`src/rtl/counter_seq.sv`:
```
// counter_seq: command sequencer driving an external up-counter.
// Accepts LOAD / COUNT / NOP commands over a valid/ready handshake and
// produces the counter enable, load strobe and load value. A COUNT of N
// enables the counter for exactly N cycles unless cut short by abort.
// Optional feature: define COUNTER_SEQ_IRQ_EN to add a sticky completion
// interrupt (irq output, irq_clr input).
module counter_seq #(
   parameter int WIDTH = 4
) (
   input  logic             clk,
   input  logic             rst,
   input  logic             cmd_valid,
   output logic             cmd_ready,
   input  logic [1:0]       cmd_op,
   input  logic [WIDTH-1:0] cmd_arg,
   input  logic             abort,
   output logic             cnt_en,
   output logic             cnt_load,
   output logic [WIDTH-1:0] cnt_data,
   input  logic [WIDTH-1:0] cnt_value,
   output logic             busy,
   output logic             done,
   output logic             aborted,
`ifdef COUNTER_SEQ_IRQ_EN
   output logic             irq,
   input  logic             irq_clr,
`endif
   output logic             wrapped
);

   localparam logic [1:0] OP_LOAD  = 2'b00;
   localparam logic [1:0] OP_COUNT = 2'b01;

   typedef enum logic [1:0] {
      S_IDLE  = 2'b00,
      S_LOAD  = 2'b01,
      S_COUNT = 2'b10,
      S_DONE  = 2'b11
   } state_t;

   state_t           state_reg, state_next;
   logic [WIDTH-1:0] arg_reg, arg_next;
   logic [WIDTH-1:0] remaining_reg, remaining_next;
   logic             aborted_reg, aborted_next;

   // State and datapath registers; reset forces the idle, cleared condition.
   always_ff @(posedge clk or posedge rst) begin
      if (rst) begin
         state_reg     <= S_IDLE;
         arg_reg       <= '0;
         remaining_reg <= '0;
         aborted_reg   <= 1'b0;
      end else begin
         state_reg     <= state_next;
         arg_reg       <= arg_next;
         remaining_reg <= remaining_next;
         aborted_reg   <= aborted_next;
      end
   end

   // Next-state logic: command decode in IDLE, step countdown and abort in COUNT.
   always_comb begin
      state_next     = state_reg;
      arg_next       = arg_reg;
      remaining_next = remaining_reg;
      aborted_next   = aborted_reg;
      case (state_reg)
         S_IDLE: begin
            if (cmd_valid) begin
               arg_next       = cmd_arg;
               remaining_next = cmd_arg;
               aborted_next   = 1'b0;
               if (cmd_op == OP_LOAD) begin
                  state_next = S_LOAD;
               end else if (cmd_op == OP_COUNT) begin
                  // A zero-step COUNT completes immediately like a NOP.
                  state_next = (cmd_arg != '0) ? S_COUNT : S_DONE;
               end else begin
                  state_next = S_DONE;
               end
            end
         end
         S_LOAD: begin
            state_next = S_DONE;
         end
         S_COUNT: begin
            remaining_next = remaining_reg - 1'b1;
            // Abort wins over natural completion so the status reflects it.
            if (abort) begin
               state_next   = S_DONE;
               aborted_next = 1'b1;
            end else if (remaining_reg == WIDTH'(1)) begin
               state_next = S_DONE;
            end
         end
         S_DONE: begin
            state_next = S_IDLE;
         end
         default: begin
            state_next = S_IDLE;
         end
      endcase
   end

   // Moore output decode from the registered state.
   always_comb begin
      cmd_ready = (state_reg == S_IDLE);
      busy      = (state_reg != S_IDLE);
      cnt_en    = (state_reg == S_LOAD) || (state_reg == S_COUNT);
      cnt_load  = (state_reg == S_LOAD);
      cnt_data  = arg_reg;
      done      = (state_reg == S_DONE);
      aborted   = aborted_reg;
      // The counter rolls over to zero at the end of an enabled all-ones cycle.
      wrapped   = (state_reg == S_COUNT) && (&cnt_value);
   end

`ifdef COUNTER_SEQ_IRQ_EN
   logic irq_reg;

   // Sticky completion interrupt; a set in the same cycle as a clear wins.
   always_ff @(posedge clk or posedge rst) begin
      if (rst) begin
         irq_reg <= 1'b0;
      end else if (state_reg == S_DONE) begin
         irq_reg <= 1'b1;
      end else if (irq_clr) begin
         irq_reg <= 1'b0;
      end
   end

   assign irq = irq_reg;
`endif

endmodule

```
`config.mk`:
```
export PLATFORM = ihp-sg13g2
export DESIGN_NAME = counter_seq
export DESIGN_NICKNAME = d
export VERILOG_FILES = /design/src/rtl/counter_seq.sv
export SDC_FILE = /design/constraint.sdc
export NUM_CORES = 1
export LEC_CHECK = 0
export ABC_AREA = 1
export BUFFER_PORTS_ARGS = -buffer_cell sg13g2_buf_2
export CAP_MARGIN = 20
export CELL_PAD_IN_SITES_DETAIL_PLACEMENT = 1
export CELL_PAD_IN_SITES_GLOBAL_PLACEMENT = 1
export CORE_AREA = 20 20 83 86
export CTS_CLUSTER_DIAMETER = 200
export DETAILED_ROUTE_END_ITERATION = 16
export DIE_AREA = 0 0 103 106
export PLACE_DENSITY_LB_ADDON = 0.1
export SYNTH_ARGS = -nofsm -noshare
export SYNTH_HDL_FRONTEND = slang
export SYNTH_SLANG_ARGS = --single-unit
```
`constraint.sdc`:
```
create_clock -name clk -period 1.5 [get_ports clk]
set_clock_uncertainty 0.2 [all_clocks]
set_input_delay 0.225 -clock clk [delete_from_list [all_inputs] [get_ports clk]]
set_output_delay 0.225 -clock clk [all_outputs]
set_load 0.05 [all_outputs]
```
==> flow_summary_export.csv <==
group,metric,value,unit
run_status,status,"finished, final reports clean",
timing,rsz0062_at_grt,"false",
clock_tree,cts_tree,"built",
logic_synthesis,synth_seq_cells,11,
pwr,pwr-share-seq,46.3,%
global_routing,antenna_found_initial,0,
clock_tree,cts_sinks,11,
timing,fin_tns_setup,0,ps
clock_tree,clockBufferDepth,2,
clock_tree,hold_buffers,0,
drt,ant_nets,0,
worst_setup_path,critPathMaxStageDelay,260,ps
logic_synthesis,synth_top_area_cell,"dfrbpq_1",
logic_synthesis,synth.avg_cell_area,13.8,um2
pwr,p_sw,597,uW
worst_setup_path,critical_path.slowest_cell,"dfrbpq_1",
worst_setup_path,crit_arrival,840,ps
pwr,switching_share,41.4,%
pwr,power_density,1070,nW/um2
pwr,power_frac_comb,46.0,%
timing,max_slew.worst_pin.slew,308,ps
drt,wl_metal3,1270,um
drt,metal2_length,1240,um
pwr,internal-power,843,uW
drt,route.detailed.drc,0,
drt,first_pass_iters,3,
worst_setup_path,worstPathCellList,"inv_1, nor2_2, inv_2, nor2_1, buf_2",
layout,drive_gt1_share,28.4,%
logic_synthesis,ys_top_cells_by_area,"dfrbpq_1 50%, nand2_1 12%, o21ai_1 7.6%, inv_1 5.5%, nor2_1 5.4%",
timing,setup_viol,0,
worst_setup_path,startpoint_type,"flip-flop",
worst_setup_path,critical_path_peak_fanout,6,
worst_setup_path,critPathCaptureType,"output pin",
timing,drv_fanout,0,
drt,drt-initial-drc-count,14,
layout,post-route-util,35.8,%
drt,viasPerCell,5.37,
hold_path,min_to,"aborted",
drt,wl_metal4,23,um
logic_synthesis,synth_cell_types,16,
timing,slew_headroom,87.7,%
logic_synthesis,syn_inst,78,
worst_setup_path,r2r_start,"state_reg[1]",
floorplan,nWellTaps,0,
drt,wl_per_cell,23.2,um
floorplan,std_cell_rows,16,
pwr,clkPwrFrac,7.7,%
global_routing,grt_max_degree,9,
floorplan,die_area,10900,um2
layout,nNetsFinal,124,
global_routing,grt_pass1_wl,4000,um
pwr,p_leak,146,nW
worst_setup_path,r2r_cells,7,
floorplan,start_util,28.6,%
global_routing,grt_overflow,0,
timing,maxSlewViolCount,0,
clock_tree,clk_latency,180,ps
logic_synthesis,yosys_warnings,1,
floorplan,io_pins,25,
floorplan,die_h,106,um
clock_tree,post-cts-setup-buffer-count,0,
clock_tree,path_clk_slew,70,ps
worst_setup_path,r2r_slack,370,ps
logic_synthesis,netlist.area_leader.share,49.9,%
clock_tree,cts-root-buf,"buf_2",
placed_design,dp_hpwl,2090,um
layout,diodes,0,
hold_path,holdCritPathClass,"in2reg",
worst_setup_path,rr_endpoint,"remaining_reg[0]",
clock_tree,cts-htree-levels,1,
drt,drt_wl_total,2530,um
logic_synthesis,ys_seq_area_share,49.9,%
worst_setup_path,path_class,"reg2out",
timing,max_freq,790,MHz
global_routing,first_global_vias,641,
worst_setup_path,crit_family,"flip-flops",
floorplan,core,3770,um2
layout,area_growth,25.2,%
logic_synthesis,synth.net_count,92,
placed_design,place.gp.congestion,0.546,
timing,hold_viol,0,
clock_tree,post_cts_resized,0,
run,cap_violations,0,
timing,fin_crit_sh,84.4,%
worst_setup_path,cp.buffers_inverters,3,
hold_path,hold_depth,3,
global_routing,grt_usage,3.48,%
clock_tree,numCtsBuffers,3,
floorplan,die_w,103,um
worst_setup_path,critPathRequiredTime,1070,ps
drt,num_vias,585,
hold_path,min_from,"abort",
timing,min_period,1270,ps
pwr,ir_drop,0.00651,V
placed_design,io_buffer_count,24,
logic_synthesis,synth.cell_area,1080,um2
tightest hold or removal path, stage by stage:
cell     delay (ps)
buf_2            60
inv_1            30
o21ai_1          60
placed cells by master (no fill, tap or decap), drive strengths merged:
master	netlist	final
nand2b	2	2
nor3	1	1
nand2	19	19
nor2b	2	2
nand3	5	5
inv	12	13
o21ai	9	9
xnor2	1	1
buf	0	30
dfrbpq	11	11
nand4	1	1
nor2	10	10
a21oi	4	4
mux2	1	1
routing by layer:
layer / track usage [%] / part of all wire [%]
Metal5: 0 / 0
Metal3: 5.86 / 50
Metal4: 0 / 0.91
Metal2: 8.41 / 49
logic make-up (layout without fill, tap and decap cells):
kind of cell / count (synthesis) / count (layout) / share of synthesized area, %
compound gates: 13 / 13 / 10.9
mux: 1 / 1 / 1.68
simple gates: 40 / 40 / 29.9
xor+xnor: 1 / 1 / 1.34
buf+inv: 12 / 43 / 6.22
flops: 11 / 11 / 49.9
synthesized netlist by cell type, drive strengths merged:
library cell  number
nor2b              2
nor3               1
nand2b             2
nand2             19
nand3              5
xnor2              1
a21oi              4
mux2               1
o21ai              9
nand4              1
inv               12
nor2              10
dfrbpq            11
worst max-delay path by stage:
stage          slack [ps]          endpoint         start  depth (start not counted)
2_1_floorplan         190            cnt_en  state_reg[0]                          3
3_3_place_gp          370  remaining_reg[0]  state_reg[1]                          7
3_5_place_dp          370  remaining_reg[0]  state_reg[1]                          7
4_1_cts               210           wrapped  state_reg[1]                          5
5_1_grt               130           wrapped  state_reg[1]                          5
6_report              230           wrapped  state_reg[1]                          5
metrics by stage:
stage | std cells | instance area, um2 | hold slack [ps] | total power, mW | setup slack [ps]
6_report | 109 | 1350 | 35.5 | 1.44 | 234
5_1_grt | 109 | 1350 | 34.8 | 1.54 | 129
4_1_cts | 109 | 1350 | 24.6 | 1.46 | 212
3_5_place_dp | 105 | 1320 | 82.3 | 1.35 | 370
3_3_place_gp | 105 | 1320 | 77.5 | 1.34 | 365
2_1_floorplan | 78 | 1080 | 81.8 | 1.14 | 191
area by class of cell:
class / count / area [um2]
sequential: 11 / 539
clock buffer: 3 / 27.2
multi-input combinational: 55 / 474
fill: 295 / 2420
timing repair buffer: 27 / 240
clock inverter: 1 / 5.44
inverter: 12 / 67.1
power groups by stage:
| stage | logic [mW] | registers (mW) | clock network, mW |
|---|---|---|---|
| after floorplan | 0.383 | 0.758 | 0 |
| after global placement | 0.663 | 0.679 | 0 |
| after detailed placement | 0.671 | 0.677 | 0 |
| after CTS | 0.676 | 0.669 | 0.115 |
| after global routing | 0.735 | 0.682 | 0.127 |
| final | 0.662 | 0.667 | 0.112 |
Power figures use the tool's default switching activity.
